$ cat config.mk
export PLATFORM = ihp-sg13g2
export DESIGN_NAME = jtag_tap
export DESIGN_NICKNAME = d
export VERILOG_FILES = /design/src/rtl/jtag_pkg.sv /design/src/rtl/jtag_tap_fsm.sv /design/src/rtl/jtag_tap.sv
export SDC_FILE = /design/constraint.sdc
export NUM_CORES = 1
export LEC_CHECK = 0
export BUFFER_PORTS_ARGS = -buffer_cell sg13g2_buf_4
export CAP_MARGIN = 30
export CORE_ASPECT_RATIO = 0.9
export CORE_MARGIN = 20
export CORE_UTILIZATION = 47
export CTS_BUF_LIST = sg13g2_buf_8
export DETAILED_ROUTE_END_ITERATION = 10
export GPL_TIMING_DRIVEN = 0
export HOLD_SLACK_MARGIN = 0.1
export PLACE_DENSITY = 0.68
export SLEW_MARGIN = 25
export SYNTH_ARGS = -nofsm -noshare
export SYNTH_HDL_FRONTEND = slang
export SYNTH_SLANG_ARGS = --single-unit
$ cat constraint.sdc
create_clock -name TCK -period 2.25 [get_ports TCK]
set_clock_uncertainty 0.05 [all_clocks]
set_input_delay 0.1125 -clock TCK [delete_from_list [all_inputs] [get_ports TCK]]
set_output_delay 0.1125 -clock TCK [all_outputs]
set_load 0.005 [all_outputs]
$ cat src/rtl/jtag_pkg.sv
// Shared JTAG TAP definitions: TAP state encoding, instruction opcodes,
// data-register select codes and the default device ID.
package jtag_pkg;

    typedef enum logic [3:0] {
        ST_TLR, ST_RTI,
        ST_SEL_DR, ST_CAP_DR, ST_SHIFT_DR, ST_EXIT1_DR, ST_PAUSE_DR, ST_EXIT2_DR, ST_UPD_DR,
        ST_SEL_IR, ST_CAP_IR, ST_SHIFT_IR, ST_EXIT1_IR, ST_PAUSE_IR, ST_EXIT2_IR, ST_UPD_IR
    } tap_state_e;

    typedef enum logic [1:0] {
        SEL_BYPASS, SEL_IDCODE, SEL_LED, SEL_SW
    } dr_sel_e;

    localparam int OPC_IDCODE   = 1;
    localparam int OPC_USER_LED = 2;
    localparam int OPC_USER_SW  = 3;

    localparam logic [31:0] IDCODE_DEFAULT = 32'h1000_0001;

endpackage

$ cat src/rtl/jtag_tap_fsm.sv
// IEEE 1149.1 TAP controller state machine, advanced on rising TCK.
module jtag_tap_fsm
    import jtag_pkg::*;
(
    input  logic       TCK,
    input  logic       TRST,
    input  logic       TMS,
    output tap_state_e state
);

    tap_state_e state_q;

    always_ff @(posedge TCK or posedge TRST) begin
        if (TRST) begin
            state_q <= ST_TLR;
        end else begin
            case (state_q)
                ST_TLR:      state_q <= TMS ? ST_TLR      : ST_RTI;
                ST_RTI:      state_q <= TMS ? ST_SEL_DR   : ST_RTI;
                ST_SEL_DR:   state_q <= TMS ? ST_SEL_IR   : ST_CAP_DR;
                ST_CAP_DR:   state_q <= TMS ? ST_EXIT1_DR : ST_SHIFT_DR;
                ST_SHIFT_DR: state_q <= TMS ? ST_EXIT1_DR : ST_SHIFT_DR;
                ST_EXIT1_DR: state_q <= TMS ? ST_UPD_DR   : ST_PAUSE_DR;
                ST_PAUSE_DR: state_q <= TMS ? ST_EXIT2_DR : ST_PAUSE_DR;
                ST_EXIT2_DR: state_q <= TMS ? ST_UPD_DR   : ST_SHIFT_DR;
                ST_UPD_DR:   state_q <= TMS ? ST_SEL_DR   : ST_RTI;
                ST_SEL_IR:   state_q <= TMS ? ST_TLR      : ST_CAP_IR;
                ST_CAP_IR:   state_q <= TMS ? ST_EXIT1_IR : ST_SHIFT_IR;
                ST_SHIFT_IR: state_q <= TMS ? ST_EXIT1_IR : ST_SHIFT_IR;
                ST_EXIT1_IR: state_q <= TMS ? ST_UPD_IR   : ST_PAUSE_IR;
                ST_PAUSE_IR: state_q <= TMS ? ST_EXIT2_IR : ST_PAUSE_IR;
                ST_EXIT2_IR: state_q <= TMS ? ST_UPD_IR   : ST_SHIFT_IR;
                ST_UPD_IR:   state_q <= TMS ? ST_SEL_DR   : ST_RTI;
                default:     state_q <= ST_TLR;
            endcase
        end
    end

    assign state = state_q;

endmodule

$ cat src/rtl/jtag_tap.sv
// JTAG TAP with BYPASS, USER_LED and USER_SW data registers.
// Define JTAG_TAP_IDCODE_EN to add the 32-bit IDCODE register (reset IR = IDCODE).
module jtag_tap
    import jtag_pkg::*;
#(
    parameter int          IR_WIDTH   = 4,
    parameter int          DR_WIDTH   = 8,
    parameter logic [31:0] IDCODE_VAL = IDCODE_DEFAULT
) (
    input  logic                TCK,
    input  logic                TRST,
    input  logic                TMS,
    input  logic                TDI,
    output logic                TDO,
    input  logic [DR_WIDTH-1:0] SW_IN,
    output logic [DR_WIDTH-1:0] LED_DATA,
    output logic                TAP_RESET
);

    localparam logic [IR_WIDTH-1:0] IR_BYPASS = '1;
    localparam logic [IR_WIDTH-1:0] IR_LED    = IR_WIDTH'(OPC_USER_LED);
    localparam logic [IR_WIDTH-1:0] IR_SW     = IR_WIDTH'(OPC_USER_SW);
`ifdef JTAG_TAP_IDCODE_EN
    localparam logic [IR_WIDTH-1:0] IR_IDCODE = IR_WIDTH'(OPC_IDCODE);
    localparam logic [IR_WIDTH-1:0] IR_RESET  = IR_IDCODE;
`else
    localparam logic [IR_WIDTH-1:0] IR_RESET  = IR_BYPASS;
`endif

    tap_state_e state;

    jtag_tap_fsm u_fsm (
        .TCK   (TCK),
        .TRST  (TRST),
        .TMS   (TMS),
        .state (state)
    );

    assign TAP_RESET = (state == ST_TLR);

    logic [IR_WIDTH-1:0] ir_sr_q, ir_sr_d;
    logic [IR_WIDTH-1:0] ir_q, ir_d;
    logic [IR_WIDTH-1:0] ir_act;
    logic                bypass_q, bypass_d;
    logic [DR_WIDTH-1:0] dr_sr_q, dr_sr_d;
    logic [DR_WIDTH-1:0] led_q, led_d;
    logic                tdo_q, tdo_d;
    dr_sel_e             sel;

    // While in Test-Logic-Reset the reset instruction is already in force,
    // so decode sees it on the same edge the state is entered.
    assign ir_act = TAP_RESET ? IR_RESET : ir_q;

    always_comb begin
        sel = SEL_BYPASS;
        case (ir_act)
            IR_LED:    sel = SEL_LED;
            IR_SW:     sel = SEL_SW;
`ifdef JTAG_TAP_IDCODE_EN
            IR_IDCODE: sel = SEL_IDCODE;
`endif
            default:   sel = SEL_BYPASS;
        endcase
    end

`ifdef JTAG_TAP_IDCODE_EN
    logic [31:0] id_sr_q, id_sr_d;

    always_comb begin
        id_sr_d = id_sr_q;
        if (sel == SEL_IDCODE) begin
            if (state == ST_CAP_DR)        id_sr_d = IDCODE_VAL;
            else if (state == ST_SHIFT_DR) id_sr_d = {TDI, id_sr_q[31:1]};
        end
    end

    always_ff @(posedge TCK or posedge TRST) begin
        if (TRST) id_sr_q <= '0;
        else      id_sr_q <= id_sr_d;
    end
`else
    logic unused_idcode;
    assign unused_idcode = ^IDCODE_VAL;
`endif

    always_comb begin
        ir_sr_d  = ir_sr_q;
        ir_d     = ir_q;
        bypass_d = bypass_q;
        dr_sr_d  = dr_sr_q;
        led_d    = led_q;
        case (state)
            ST_TLR:      ir_d    = IR_RESET;
            ST_CAP_IR:   ir_sr_d = IR_WIDTH'(1);
            ST_SHIFT_IR: ir_sr_d = {TDI, ir_sr_q[IR_WIDTH-1:1]};
            ST_UPD_IR:   ir_d    = ir_sr_q;
            ST_CAP_DR: begin
                case (sel)
                    SEL_LED:    dr_sr_d  = led_q;
                    SEL_SW:     dr_sr_d  = SW_IN;
                    SEL_BYPASS: bypass_d = 1'b0;
                    default:    ;
                endcase
            end
            ST_SHIFT_DR: begin
                case (sel)
                    SEL_LED,
                    SEL_SW:     dr_sr_d  = {TDI, dr_sr_q[DR_WIDTH-1:1]};
                    SEL_BYPASS: bypass_d = TDI;
                    default:    ;
                endcase
            end
            ST_UPD_DR:   if (sel == SEL_LED) led_d = dr_sr_q;
            default:     ;
        endcase
    end

    always_comb begin
        tdo_d = 1'b0;
        if (state == ST_SHIFT_IR) begin
            tdo_d = ir_sr_q[0];
        end else if (state == ST_SHIFT_DR) begin
            case (sel)
                SEL_LED,
                SEL_SW:     tdo_d = dr_sr_q[0];
`ifdef JTAG_TAP_IDCODE_EN
                SEL_IDCODE: tdo_d = id_sr_q[0];
`endif
                default:    tdo_d = bypass_q;
            endcase
        end
    end

    always_ff @(posedge TCK or posedge TRST) begin
        if (TRST) begin
            ir_sr_q  <= '0;
            ir_q     <= IR_RESET;
            bypass_q <= 1'b0;
            dr_sr_q  <= '0;
            led_q    <= '0;
        end else begin
            ir_sr_q  <= ir_sr_d;
            ir_q     <= ir_d;
            bypass_q <= bypass_d;
            dr_sr_q  <= dr_sr_d;
            led_q    <= led_d;
        end
    end

    // TDO launches on the falling edge so the host samples it on the next rise.
    always_ff @(negedge TCK or posedge TRST) begin
        if (TRST) tdo_q <= 1'b0;
        else      tdo_q <= tdo_d;
    end

    assign TDO      = tdo_q;
    assign LED_DATA = led_q;

endmodule

Word-level counts from Yosys, hierarchy flattened
Index checks and enable logic that the tools add are counted.
- flip-flop bits (word level): 30
- input port bits: 12
- output and inout bits: 10
- logic and storage cells: 68
- equality and inequality tests: 23
- multiplexer cells: 26
- reductions and logical operators: 12
- operators by type and width (cell ; number):
    $pmux 4 s12 ; 1
    $eq 4x4->1 const B ; 8
    $pmux 8 s2 ; 2
    $mux 4 ; 5
    $eq 4x2->1 const B ; 4
    $eq 4x3->1 const B ; 4
    $pmux 4 s2 ; 2
    $mux 1 ; 8
    $mux 8 ; 1
    $mux 2 ; 3
    $mux 3 ; 2
    $reduce_and 3->1 ; 2
    $reduce_bool 2->1 ; 3
    $reduce_or 2->1 ; 3
    $eq 2x2->1 const B ; 2
    $eq 4x1->1 const B ; 1
    $logic_not 4->1 ; 1
    $ne 2x1->1 const B ; 2
    $pmux 2 s2 ; 1
    $ne 3x3->1 const B ; 1
    $reduce_or 3->1 ; 1
    $logic_not 2->1 ; 1
    $ne 2x2->1 const B ; 1
    $pmux 1 s2 ; 1
    $reduce_and 2->1 ; 1

Depth between registers and ports, before layout
Gate-level depths: netlist (run 1).
- word-level depth: 9
- gate-level depth with buffers: 7
- mapped depth without buffers: 5

Hierarchy
A second synthesis (run 1) with hierarchy kept.
- cells, all modules: 206
- area total of the unflattened synthesis: 3280.3 µm²
- modules (own cells, without submodules) (module ; instances ; cells an instance ; area an instance (µm²) ; sequential area each (µm²)):
    jtag_tap ; 1 ; 163 ; 2650.8 ; 1273.7
    jtag_tap_fsm ; 1 ; 43 ; 629.6 ; 196.0

==> results of run 1 <==
[power by group]
group | internal [mW] | switching, mW
registers | 0.917 | 0.0667
logic | 0.218 | 0.273
clock network | 0.298 | 0.156
total | 1.43 | 0.495
[state kept, by name, indices dropped and copies added (netlist names)]
name and cells:
ir_sr_q 4, bypass_q 1, dr_sr_q 8, u_fsm.state 4, ir_q 4, TDO 1
LED_DATA 8
[synthesized netlist by cell type, drive strengths merged]
| cell type | n |
|---|---|
| nand3 | 15 |
| nor2b | 2 |
| buf | 9 |
| dfrbpq | 30 |
| a21o | 1 |
| and2 | 3 |
| nand3b | 1 |
| nor4 | 2 |
| o21ai | 10 |
| nor3 | 6 |
| a221oi | 5 |
| nand2b | 9 |
| nand2 | 23 |
| xnor2 | 1 |
| inv | 11 |
| nor2 | 6 |
| mux2 | 19 |
| a22oi | 3 |
| a21oi | 10 |
| or2 | 2 |
[worst register-to-register path, stage by stage, from the launching register on]
cell and delay, ns:
dfrbpq_1 0.20, nand3b_1 0.17, nor2_2 0.08, buf_2 0.10
buf_4 0.12, mux2_1 0.17, nand2_1 0.05, o21ai_1 0.05
[kinds of logic (layout without fill, tap and decap cells)]
group	after synthesis	in the layout	share of synthesized area (%)
simple gates	69	69	21.3
mux	19	19	12.3
xor+xnor	1	1	0.501
buf+inv	20	71	4.88
flops	30	30	50.7
compound gates	29	29	10.3
[layer usage]
| layer | track usage (%) | share of wire, % | vias to the layer above |
|---|---|---|---|
| Metal1 | - | - | 713 |
| Metal4 | 0.178 | 3.9 | 0 |
| Metal2 | 16.4 | 56 | 623 |
| Metal5 | 0 | 0 | - |
| Metal3 | 8.03 | 40 | 36 |
[area by class of cell]
cell class                      instances  area, sq um  area share, %
Buffer                                  8         76.2           2.11
Clock buffer                            9          212           5.88
Clock inverter                          4         21.8          0.603
Inverter                               10         54.4           1.51
Multi-Input combinational cell        118         1290           35.8
Sequential cell                        30         1470           40.7
Timing Repair Buffer                   40          481           13.3
[through the flow]
step	hold WS, ns	utilization, %	area (sq um)	cells	worst slack [ns]
6_report	0.195	60.9	3610	219	0.0701
5_1_grt	0.211	60.9	3610	219	0.0195
4_1_cts	0.196	60.5	3590	219	0.00416
3_5_place_dp	0.238	55.9	3310	204	-0.149
3_3_place_gp	0.233	54.0	3200	189	-0.0891
2_1_floorplan	0.168	-	2900	168	0.0546
[path summary, 6_finish.rpt]
path	to	slack (ns)	cells past startpoint
worst min register to register	bypass_q	0.25	2
worst min-delay path	u_fsm.state[3]	0.20	4
min in group asynchronous	dr_sr_q[5]	0.23	3
worst max-delay path	TDO	0.07	7
max in group asynchronous	TDO	0.31	5
worst max register to register	TDO	0.07	7
[cells in the final DEF (no fill, tap or decap)]
cell type and count:
nor4_2 2, mux2_1 12, nand2_1 23, a21o_1 1, nor3_1 4, buf_8 10
buf_4 24, nand3b_1 1, a21oi_1 10, nand3_1 15, nor2_1 5, a221oi_1 5
nor2b_1 2, and2_2 1, dlygate4sd3_1 1, nor2_2 1, nor3_2 2, o21ai_1 10
inv_1 14, nand2b_1 9, and2_1 2, dfrbpq_1 30, mux2_2 7, or2_1 2
buf_1 17, a22oi_1 3, buf_2 5, xnor2_1 1
[timing repair]
item | in CTS | in global routing
endpoints found under the hold margin | 2 | 0
setup buffers | 2 | 1
endpoints found under the setup margin | 1 | 1
gates resized for setup | 5 | 6
hold buffers | 1 | 0
pin swaps | 1 | 1
==> load_flow_metrics.sql, run 1 <==
INSERT INTO impl_metrics (metric_group, metric, value, unit) VALUES
('run_status', 'status', 'finished, final reports clean', ''),
('logic_synthesis', 'synth.cell_area', '2900', 'sq um'),
('power', 'leakage', '169', 'nW'),
('logic_synthesis', 'syn-instance-count', '168', ''),
('run', 'max_cap_viol_count', '0', ''),
('placement', 'port_buffers', '21', ''),
('power', 'power_per_unit_of_standard_cell_area', '534', 'nW/um^2'),
('final_layout', 'count_of_antenna_diodes_in_the_layout', '0', ''),
('worst_hold_path', 'min-delay-path-class', 'input pin to flip-flop', ''),
('die', 'core_area', '5930', 'sq um'),
('timing', 'setup_tns', '0', 'ns'),
('setup_path', 'rr_startpoint', 'ir_q[3]', ''),
('logic_synthesis', 'synth.lib_cells_used.distinct', '24', ''),
('grt', 'grt_util_all_layers', '5.79', '%'),
('grt', 'grt-ovfl-total', '0', ''),
('setup_path', 'maximum_fanout_along_the_worst_path', '8', ''),
('logic_synthesis', 'synthesis.area_per_instance', '17.3', 'sq um'),
('grt', 'grt_max_degree', '9', ''),
('setup_path', 'worstSetupEndpointType', 'flip-flop', ''),
('final_layout', 'area_growth_syn_to_layout', '24.5', '%'),
('die', 'die_h', '115', 'um'),
('timing', 'rsz0062_at_grt', 'no', ''),
('die', 'initial_core_util', '48.9', '%'),
('timing', 'timing.final.hold_violations', '0', ''),
('clocking', 'cts_inserted_buffers', '9', ''),
('clocking', 'htree_num_levels', '3', ''),
('timing', 'report.final.setup_viol', '0', ''),
('detailed_routing', 'route.metal4.wl', '211', 'um'),
('clocking', 'root_buffer', 'buf_8', ''),
('logic_synthesis', 'yosysTopAreaCell', 'dfrbpq_1', ''),
('detailed_routing', 'vias', '1372', ''),
('timing', 'report.final.slew_viol_count', '0', ''),
('logic_synthesis', 'synth.top_cell.area_share', '50.7', '%'),
('clocking', 'tritoncts_clock_tree', 'done', ''),
('logic_synthesis', 'ys_seq_elements', '30', ''),
('clocking', 'clock_latency', '0.17', 'ns'),
('timing', 'slew_headroom', '77.0', '%'),
('detailed_routing', 'route.detailed.vias_per_inst', '6.26', ''),
('setup_path', 'max_stage_delay_on_crit_path', '0.20', 'ns'),
('logic_synthesis', 'seq_area_frac_synth', '50.7', '%'),
('timing', 'max_slew.worst_pin.slew', '0.577', 'ns'),
('setup_path', 'timing.critical_path.slowest_stage_cell', 'dfrbpq_1', ''),
('detailed_routing', 'metal3_length', '2220', 'um'),
('setup_path', 'worst-setup-path-type', 'flip-flop to flip-flop', ''),
('grt', 'grt_pass1_wl', '8790', 'um'),
('setup_path', 'path_cells', 'nand3b_1 > nor2_2 > buf_2 > buf_4 > mux2_1 > nand2_1 > o21ai_1', ''),
('worst_hold_path', 'worst_hold_startpoint', 'TMS', ''),
('setup_path', 'cp-start-kind', 'flip-flop', ''),
('die', 'pin_count', '22', ''),
('power', 'vdd_drop_max', '0.00885', 'V'),
('setup_path', 'crit_path_start', 'ir_q[3]', ''),
('clocking', 'clkTransAtPathRegs', '0.02', 'ns'),
('placement', 'place.gp.congestion', '0.497', ''),
('die', 'tap_cells', '0', ''),
('final_layout', 'n_fill_cell', '316', ''),
('timing', 'drv_fanout', '0', ''),
('logic_synthesis', 'yosys_warnings', '1', ''),
('detailed_routing', 'detail_route.drc_violations', '0', ''),
('grt', 'grt_pass1_vias', '1408', ''),
('logic_synthesis', 'syn-num-nets', '180', ''),
('detailed_routing', 'metal2Wirelength', '3050', 'um'),
('final_layout', 'post_route_cells_drive_above_1_share', '23.7', '%'),
('detailed_routing', 'routedWlPerCell', '25.0', 'um'),
('clocking', 'cts_num_sinks', '30', ''),
('clocking', 'clockBufferDepth', '2', ''),
('die', 'floorplan_die_area', '14100', 'sq um'),
('detailed_routing', 'antenna_left', '0', ''),
('setup_path', 'timing.critical_path.max_delay_family', 'simple AND/OR/NAND/NOR gates', ''),
('die', 'die_x', '123', 'um'),
('placement', 'dp.final_hpwl', '4120', 'um'),
('setup_path', 'critical_path_buf_inv_count', '2', ''),
('die', 'std_cell_rows', '19', ''),
('logic_synthesis', 'synth_top_cells_by_area', 'dfrbpq_1 51%, mux2_1 7.5%, nand2_1 5.8%', ''),
('setup_path', 'critPathArrivalTime', '1.09', 'ns'),
('detailed_routing', 'drt-initial-drc-count', '87', ''),
('grt', 'antenna_found_initial', '0', ''),
('detailed_routing', 'detail_route.wirelength', '5480', 'um'),
('final_layout', 'fin_nets', '230', ''),
('detailed_routing', 'firstDrtPassIters', '4', ''),
('setup_path', 'critical_path_required', '1.16', 'ns'),
('power', 'total_power', '1.93', 'mW');
No activity file was read; power rests on OpenSTA's default activity.
==> run 2, diff against run 1 <==
--- a/config.mk
+++ b/config.mk
@@ -16,4 +16,5 @@
 export HOLD_SLACK_MARGIN = 0.1
 export PLACE_DENSITY = 0.68
+export RECOVER_POWER = 50
 export SLEW_MARGIN = 25
 export SYNTH_ARGS = -nofsm -noshare
==> constraint.sdc (replaced) <==
create_clock -name TCK -period 2.2 [get_ports TCK]
set_clock_uncertainty 0.05 [all_clocks]
set_input_delay 0.11 -clock TCK [delete_from_list [all_inputs] [get_ports TCK]]
set_output_delay 0.11 -clock TCK [all_outputs]
set_load 0.1 [all_outputs]
==> run 2 against run 1 <==
Against the previous run: global-route usage shrank 0.066 points; via count is 0.22% lower; critical path type unchanged; setup slack lost 0.023 ns; clock power rose by 3%; cell count stayed put; die area unchanged; register-to-register slack got worse by 0.02 ns; largest power group unchanged.
==> load_flow_metrics.sql, run 2 (same netlist as run 1, synthesis figures left out) <==
INSERT INTO impl_metrics (metric_group, metric, value, unit) VALUES
('clocking', 'clockBufferDepth', '2', ''),
('worst_hold_path', 'min-delay-path-class', 'input pin to flip-flop', ''),
('detailed_routing', 'antenna_left', '0', ''),
('grt', 'antenna_found_initial', '0', ''),
('placement', 'place.gp.congestion', '0.490', ''),
('detailed_routing', 'firstDrtPassIters', '4', ''),
('clocking', 'cts_inserted_buffers', '9', ''),
('clocking', 'cts_num_sinks', '30', ''),
('final_layout', 'area_growth_syn_to_layout', '22.8', '%'),
('setup_path', 'reg2reg_setup_slack', '0.05', 'ns'),
('final_layout', 'mostFrequentLayoutCells', '30 x dfrbpq_1, 24 x buf_1, 22 x nand2_1', ''),
('detailed_routing', 'route.metal4.wl', '142', 'um'),
('timing', 'setup_slack', '0.0467', 'ns'),
('placement', 'dp.final_hpwl', '4020', 'um'),
('final_layout', 'postLayoutCoreUtil', '60.0', '%'),
('final_layout', 'post_route_cells_drive_above_1_share', '20.1', '%'),
('setup_path', 'maximum_fanout_along_the_worst_path', '8', ''),
('clocking', 'clock_latency', '0.17', 'ns'),
('setup_path', 'crit_path_start', 'ir_q[1]', ''),
('clocking', 'clkTransAtPathRegs', '0.03', 'ns'),
('setup_path', 'critical_path_buf_inv_count', '2', ''),
('timing', 'timing.final.hold_violations', '0', ''),
('setup_path', 'cp-start-kind', 'flip-flop', ''),
('grt', 'grt-ovfl-total', '0', ''),
('timing', 'max_slew.worst_pin.slew', '0.524', 'ns'),
('timing', 'report.final.setup_viol', '0', ''),
('setup_path', 'timing.critical_path.max_delay_family', 'simple AND/OR/NAND/NOR gates', ''),
('placement', 'place_worst_setup_slack', '-0.173', 'ns'),
('die', 'core_area', '5930', 'sq um'),
('final_layout', 'commonest_non_fill_non_tap_cell_in_the_layout', 'dfrbpq_1', ''),
('grt', 'grt_pass1_wl', '8800', 'um'),
('detailed_routing', 'route.detailed.vias_per_inst', '6.25', ''),
('die', 'initial_core_util', '48.9', '%'),
('placement', 'port_buffers', '21', ''),
('power', 'net-switching-power', '0.553', 'mW'),
('setup_path', 'worstSetupEndpointType', 'flip-flop', ''),
('grt', 'grt_pass1_vias', '1440', ''),
('detailed_routing', 'detail_route.drc_violations', '0', ''),
('setup_path', 'worst-setup-path-type', 'flip-flop to flip-flop', ''),
('worst_hold_path', 'worst_hold_startpoint', 'SW_IN[3]', ''),
('die', 'tap_cells', '0', ''),
('power', 'power_per_unit_of_standard_cell_area', '568', 'nW/um^2'),
('power', 'power.internal', '1.47', 'mW'),
('power', 'clock_share_of_power', '23.0', '%'),
('clocking', 'root_buffer', 'buf_8', ''),
('power', 'comb_power_share', '27.3', '%'),
('final_layout', 'layout.cell_area.non_filler', '3560', 'sq um'),
('timing', 'slew_headroom', '79.1', '%'),
('die', 'std_cell_rows', '19', ''),
('grt', 'grt_util_all_layers', '5.72', '%'),
('power', 'total_power', '2.02', 'mW'),
('die', 'die_h', '115', 'um'),
('clocking', 'htree_num_levels', '3', ''),
('setup_path', 'critPathArrivalTime', '1.08', 'ns'),
('setup_path', 'critical_path_required', '1.13', 'ns'),
('run_status', 'status', 'finished, final reports clean', ''),
('final_layout', 'fin_nets', '230', ''),
('timing', 'report.final.slew_viol_count', '0', ''),
('detailed_routing', 'metal3_length', '2390', 'um'),
('detailed_routing', 'detail_route.wirelength', '5390', 'um'),
('final_layout', 'count_of_antenna_diodes_in_the_layout', '0', ''),
('clocking', 'tritoncts_clock_tree', 'done', ''),
('detailed_routing', 'drt-initial-drc-count', '67', ''),
('setup_path', 'max_stage_delay_on_crit_path', '0.18', 'ns'),
('die', 'die_x', '123', 'um'),
('detailed_routing', 'vias', '1369', ''),
('die', 'pin_count', '22', ''),
('power', 'vdd_drop_max', '0.00334', 'V'),
('setup_path', 'timing.critical_path.slowest_stage_cell', 'dfrbpq_1', ''),
('grt', 'grt_max_degree', '9', ''),
('placement', 'post_dp_cell_area', '3310', 'sq um'),
('setup_path', 'path_cells', 'nand3b_1 > nor2_2 > buf_2 > buf_4 > mux2_1 > nand2_2 > o21ai_1', ''),
('power', 'pwr-share-seq', '49.6', '%'),
('detailed_routing', 'routedWlPerCell', '24.6', 'um'),
('power', 'leakage', '170', 'nW'),
('setup_path', 'rr_startpoint', 'ir_q[1]', ''),
('run', 'max_cap_viol_count', '0', ''),
('timing', 'drv_fanout', '0', ''),
('die', 'floorplan_die_area', '14100', 'sq um'),
('power', 'netSwitchingFraction', '27.3', '%'),
('detailed_routing', 'metal2Wirelength', '2850', 'um');
-- run 2: cell type report --
| type | instances | area [sq um] |
|---|---|---|
| Buffer | 8 | 76.2 |
| Fill cell | 315 | 2370 |
| Inverter | 10 | 54.4 |
| Clock buffer | 9 | 212 |
| Clock inverter | 4 | 21.8 |
| Sequential cell | 30 | 1470 |
| Multi-Input combinational cell | 118 | 1300 |
| Timing Repair Buffer | 40 | 430 |
-- run 2: path summary, 6_finish.rpt --
check,cells past startpoint,endpoint
worst max-delay path,7,TDO
worst min-delay path,4,dr_sr_q[3]
worst max register to register,7,TDO
worst min register to register,2,bypass_q
max in group asynchronous,3,TDO
min in group asynchronous,3,dr_sr_q[7]
-- run 2: repair_timing --
action                     CTS  global route
hold endpoints to repair     2             0
pin swaps                    2             2
hold buffers                 1             0
setup buffers                3             1
setup endpoints to repair    1             1
resized for setup            9             3
-- run 2: routing by layer --
metal | share of wire, % | up-vias | global-route usage (%)
Metal5 | 0 | - | 0
Metal2 | 53 | 628 | 15.1
Metal3 | 44 | 33 | 8.80
Metal4 | 2.6 | 0 | 0
Metal1 | - | 708 | -
-- run 2: power groups by stage --
stage / registers, mW / logic [mW] / clock network, mW
floorplan: 1.01 / 0.351 / 0.00339
global placement: 1.00 / 0.464 / 0.00339
detailed placement: 1.01 / 0.512 / 0.00339
CTS: 1.01 / 0.543 / 0.471
global route: 1.02 / 0.611 / 0.495
finish: 1.00 / 0.553 / 0.466
-- run 2: per-stage QoR --
step / hold WS (ns) / setup TNS, ns / instances
5_1_grt: 0.201 / -0.00198 / 219
3_5_place_dp: 0.239 / -0.173 / 203
3_3_place_gp: 0.231 / -0.0573 / 189
4_1_cts: 0.192 / 0 / 219
6_report: 0.199 / 0 / 219
2_1_floorplan: 0.165 / -0.544 / 168
-- run 2: tightest hold or removal path, stage by stage --
cell and delay, ns:
buf_4 0.06, mux2_2 0.09, nand2_1 0.05, nand3_1 0.04
==> run 3, diff against run 2 <==
Settings changed: ABC_AREA set to 1.
Clock period 2.2 ns to 2.5 ns, I/O delays scaled along.
==> run 3 against run 2 <==
Against the previous run: worst hold slack got worse by 0.094 ns; wire length fell by 3.3%; non-clock buffer count fell by 10; largest cell class unchanged; cell count rose by 16%; register-to-register slack improved by 0.03 ns; combinational power fell by 24%; sequential cell count did not move; setup slack improved by 0.033 ns; synthesized cell count rose by 24%; sequential share of layout area rose by 0.23 points.
==> load_flow_metrics.sql, run 3 <==
INSERT INTO impl_metrics (metric_group, metric, value, unit) VALUES
('run_status', 'status', 'finished, final reports clean', ''),
('detailed_routing', 'vias', '1413', ''),
('logic_synthesis', 'synth.cell_area', '2940', 'sq um'),
('placement', 'place.gp.congestion', '0.499', ''),
('clocking', 'cts_num_sinks', '30', ''),
('run', 'max_cap_viol_count', '0', ''),
('final_layout', 'mostFrequentLayoutCells', '58 x nand2_1, 33 x inv_1, 30 x dfrbpq_1', ''),
('detailed_routing', 'antenna_left', '0', ''),
('worst_hold_path', 'min-delay-path-class', 'input pin to flip-flop', ''),
('detailed_routing', 'detail_route.wirelength', '5210', 'um'),
('timing', 'slew_headroom', '83.2', '%'),
('logic_synthesis', 'syn-num-nets', '221', ''),
('clocking', 'htree_num_levels', '3', ''),
('power', 'total_power', '1.68', 'mW'),
('logic_synthesis', 'synthesis.area_per_instance', '14.1', 'sq um'),
('detailed_routing', 'route.metal4.wl', '85', 'um'),
('clocking', 'tritoncts_clock_tree', 'done', ''),
('clocking', 'clock_latency', '0.17', 'ns'),
('die', 'die_x', '123', 'um'),
('logic_synthesis', 'synth_top_cells_by_area', 'dfrbpq_1 50%, nand2_1 15%, o21ai_1 6.2%', ''),
('logic_synthesis', 'seq_area_frac_synth', '49.9', '%'),
('final_layout', 'post_route_cells_drive_above_1_share', '14.6', '%'),
('grt', 'grt-ovfl-total', '0', ''),
('timing', 'report.final.slew_viol_count', '0', ''),
('die', 'std_cell_rows', '19', ''),
('detailed_routing', 'detail_route.drc_violations', '0', ''),
('final_layout', 'fin_nets', '265', ''),
('clocking', 'clkTransAtPathRegs', '0.03', 'ns'),
('grt', 'grt_pass1_wl', '8470', 'um'),
('setup_path', 'worstSetupEndpointType', 'flip-flop', ''),
('detailed_routing', 'routedWlPerCell', '20.5', 'um'),
('timing', 'final_worst_hold_slack', '0.104', 'ns'),
('placement', 'port_buffers', '21', ''),
('logic_synthesis', 'synth_flop_type', 'dfrbpq_1', ''),
('power', 'power_per_unit_of_standard_cell_area', '475', 'nW/um^2'),
('detailed_routing', 'firstDrtPassIters', '4', ''),
('die', 'tap_cells', '0', ''),
('logic_synthesis', 'post_synth_most_frequent_cells', '60 x nand2_1, 30 x dfrbpq_1, 30 x inv_1, 24 x nor2_1, 20 x o21ai_1', ''),
('die', 'die_h', '115', 'um'),
('power', 'vdd_drop_max', '0.00510', 'V'),
('final_layout', 'count_of_antenna_diodes_in_the_layout', '0', ''),
('grt', 'antenna_found_initial', '0', ''),
('detailed_routing', 'route.detailed.vias_per_inst', '5.56', ''),
('logic_synthesis', 'yosysTopAreaCell', 'dfrbpq_1', ''),
('setup_path', 'critical_path_required', '1.27', 'ns'),
('detailed_routing', 'drt-initial-drc-count', '57', ''),
('logic_synthesis', 'synth.lib_cells_used.distinct', '19', ''),
('clocking', 'root_buffer', 'buf_8', ''),
('setup_path', 'worst-setup-path-type', 'flip-flop to flip-flop', ''),
('timing', 'max_slew.worst_pin.slew', '0.420', 'ns'),
('setup_path', 'cp-start-kind', 'flip-flop', ''),
('grt', 'grt_max_degree', '9', ''),
('grt', 'grt_util_all_layers', '5.59', '%'),
('logic_synthesis', 'synth_most_common_cell', 'nand2_1', ''),
('logic_synthesis', 'ys_seq_elements', '30', ''),
('setup_path', 'reg2reg_setup_slack', '0.08', 'ns'),
('final_layout', 'commonest_non_fill_non_tap_cell_in_the_layout', 'nand2_1', ''),
('logic_synthesis', 'yosys_warnings', '1', ''),
('setup_path', 'critPathArrivalTime', '1.19', 'ns'),
('die', 'pin_count', '22', ''),
('logic_synthesis', 'syn-instance-count', '209', ''),
('power', 'leakage', '171', 'nW'),
('die', 'floorplan_die_area', '14200', 'sq um'),
('clocking', 'cts_inserted_buffers', '9', ''),
('timing', 'drv_fanout', '0', ''),
('die', 'core_area', '5960', 'sq um'),
('detailed_routing', 'metal2Wirelength', '2740', 'um'),
('clocking', 'clockBufferDepth', '2', ''),
('grt', 'grt_pass1_vias', '1474', ''),
('placement', 'dp.final_hpwl', '3880', 'um'),
('timing', 'report.final.setup_viol', '0', ''),
('detailed_routing', 'metal3_length', '2380', 'um'),
('die', 'initial_core_util', '49.3', '%'),
('final_layout', 'postLayoutCoreUtil', '59.4', '%'),
('final_layout', 'layout.cell_area.non_filler', '3540', 'sq um'),
('timing', 'timing.final.hold_violations', '0', ''),
('setup_path', 'maximum_fanout_along_the_worst_path', '8', ''),
('logic_synthesis', 'synth.top_cell.area_share', '49.9', '%'),
('placement', 'post_dp_cell_area', '3320', 'sq um'),
('final_layout', 'n_fill_cell', '337', ''),
('final_layout', 'area_growth_syn_to_layout', '20.3', '%');
-- run 3: routing by layer --
| layer | part of all wire (%) | GRT usage, % |
|---|---|---|
| Metal2 | 53 | 14.2 |
| Metal3 | 46 | 9.01 |
| Metal4 | 1.6 | 0 |
| Metal5 | 0 | 0 |
-- run 3: what timing repair did --
action	CTS	global route
hold buffers	1	0
endpoints found under the setup margin	1	1
pin swaps	1	1
resized for setup	4	4
hold endpoints to repair	1	0
setup buffers	1	0
-- run 3: final timing paths --
| check | start | endpoint | depth (start not counted) |
|---|---|---|---|
| setup / recovery | u_fsm.state[0] | TDO | 10 |
| hold / removal | TMS | u_fsm.state[3] | 3 |
| setup reg to reg | u_fsm.state[0] | TDO | 10 |
| hold reg to reg | ir_sr_q[3] | ir_sr_q[2] | 2 |
| max in group asynchronous | TRST | TDO | 5 |
| min in group asynchronous | TRST | dr_sr_q[7] | 3 |
-- run 3: power by group --
group	internal, mW	switching (mW)	total, mW
clock	0.268	0.144	0.412
sequential	0.803	0.0479	0.851
combinational	0.154	0.264	0.418
-- run 3: stage by stage --
step,TNS [ns],setup slack [ns],cells
2_1_floorplan,0,0.301,209
3_3_place_gp,0,0.0644,230
3_5_place_dp,-0.182,-0.182,240
4_1_cts,0,0.0252,254
5_1_grt,-0.00246,-0.00246,254
6_report,0,0.0797,254
-- run 3: kinds of logic after synthesis --
logic type	count (synthesis)	share of synthesized area, %
buf+inv	36	8.14
simple gates	108	28.7
flops	30	49.9
mux	7	4.32
compound gates	28	8.94
-- run 3: final cells by class --
cell class / instances / area, sq um / area share, %
clock inverter: 4 / 21.8 / 0.615
buffer: 5 / 68.9 / 1.95
timing repair buffer: 33 / 361 / 10.2
inverter: 30 / 165 / 4.66
sequential: 30 / 1470 / 41.5
clock buffer: 9 / 212 / 6.00
multi-input combinational: 143 / 1240 / 35.1
-- run 3: critical path, cell delays in order (launching register included) --
cell      delay, ns
dfrbpq_1       0.18
buf_8          0.07
buf_2          0.11
nor2_2         0.08
nand2_2        0.07
buf_4          0.10
buf_1          0.10
buf_4          0.11
a21oi_1        0.08
o21ai_1        0.08
o21ai_1        0.05
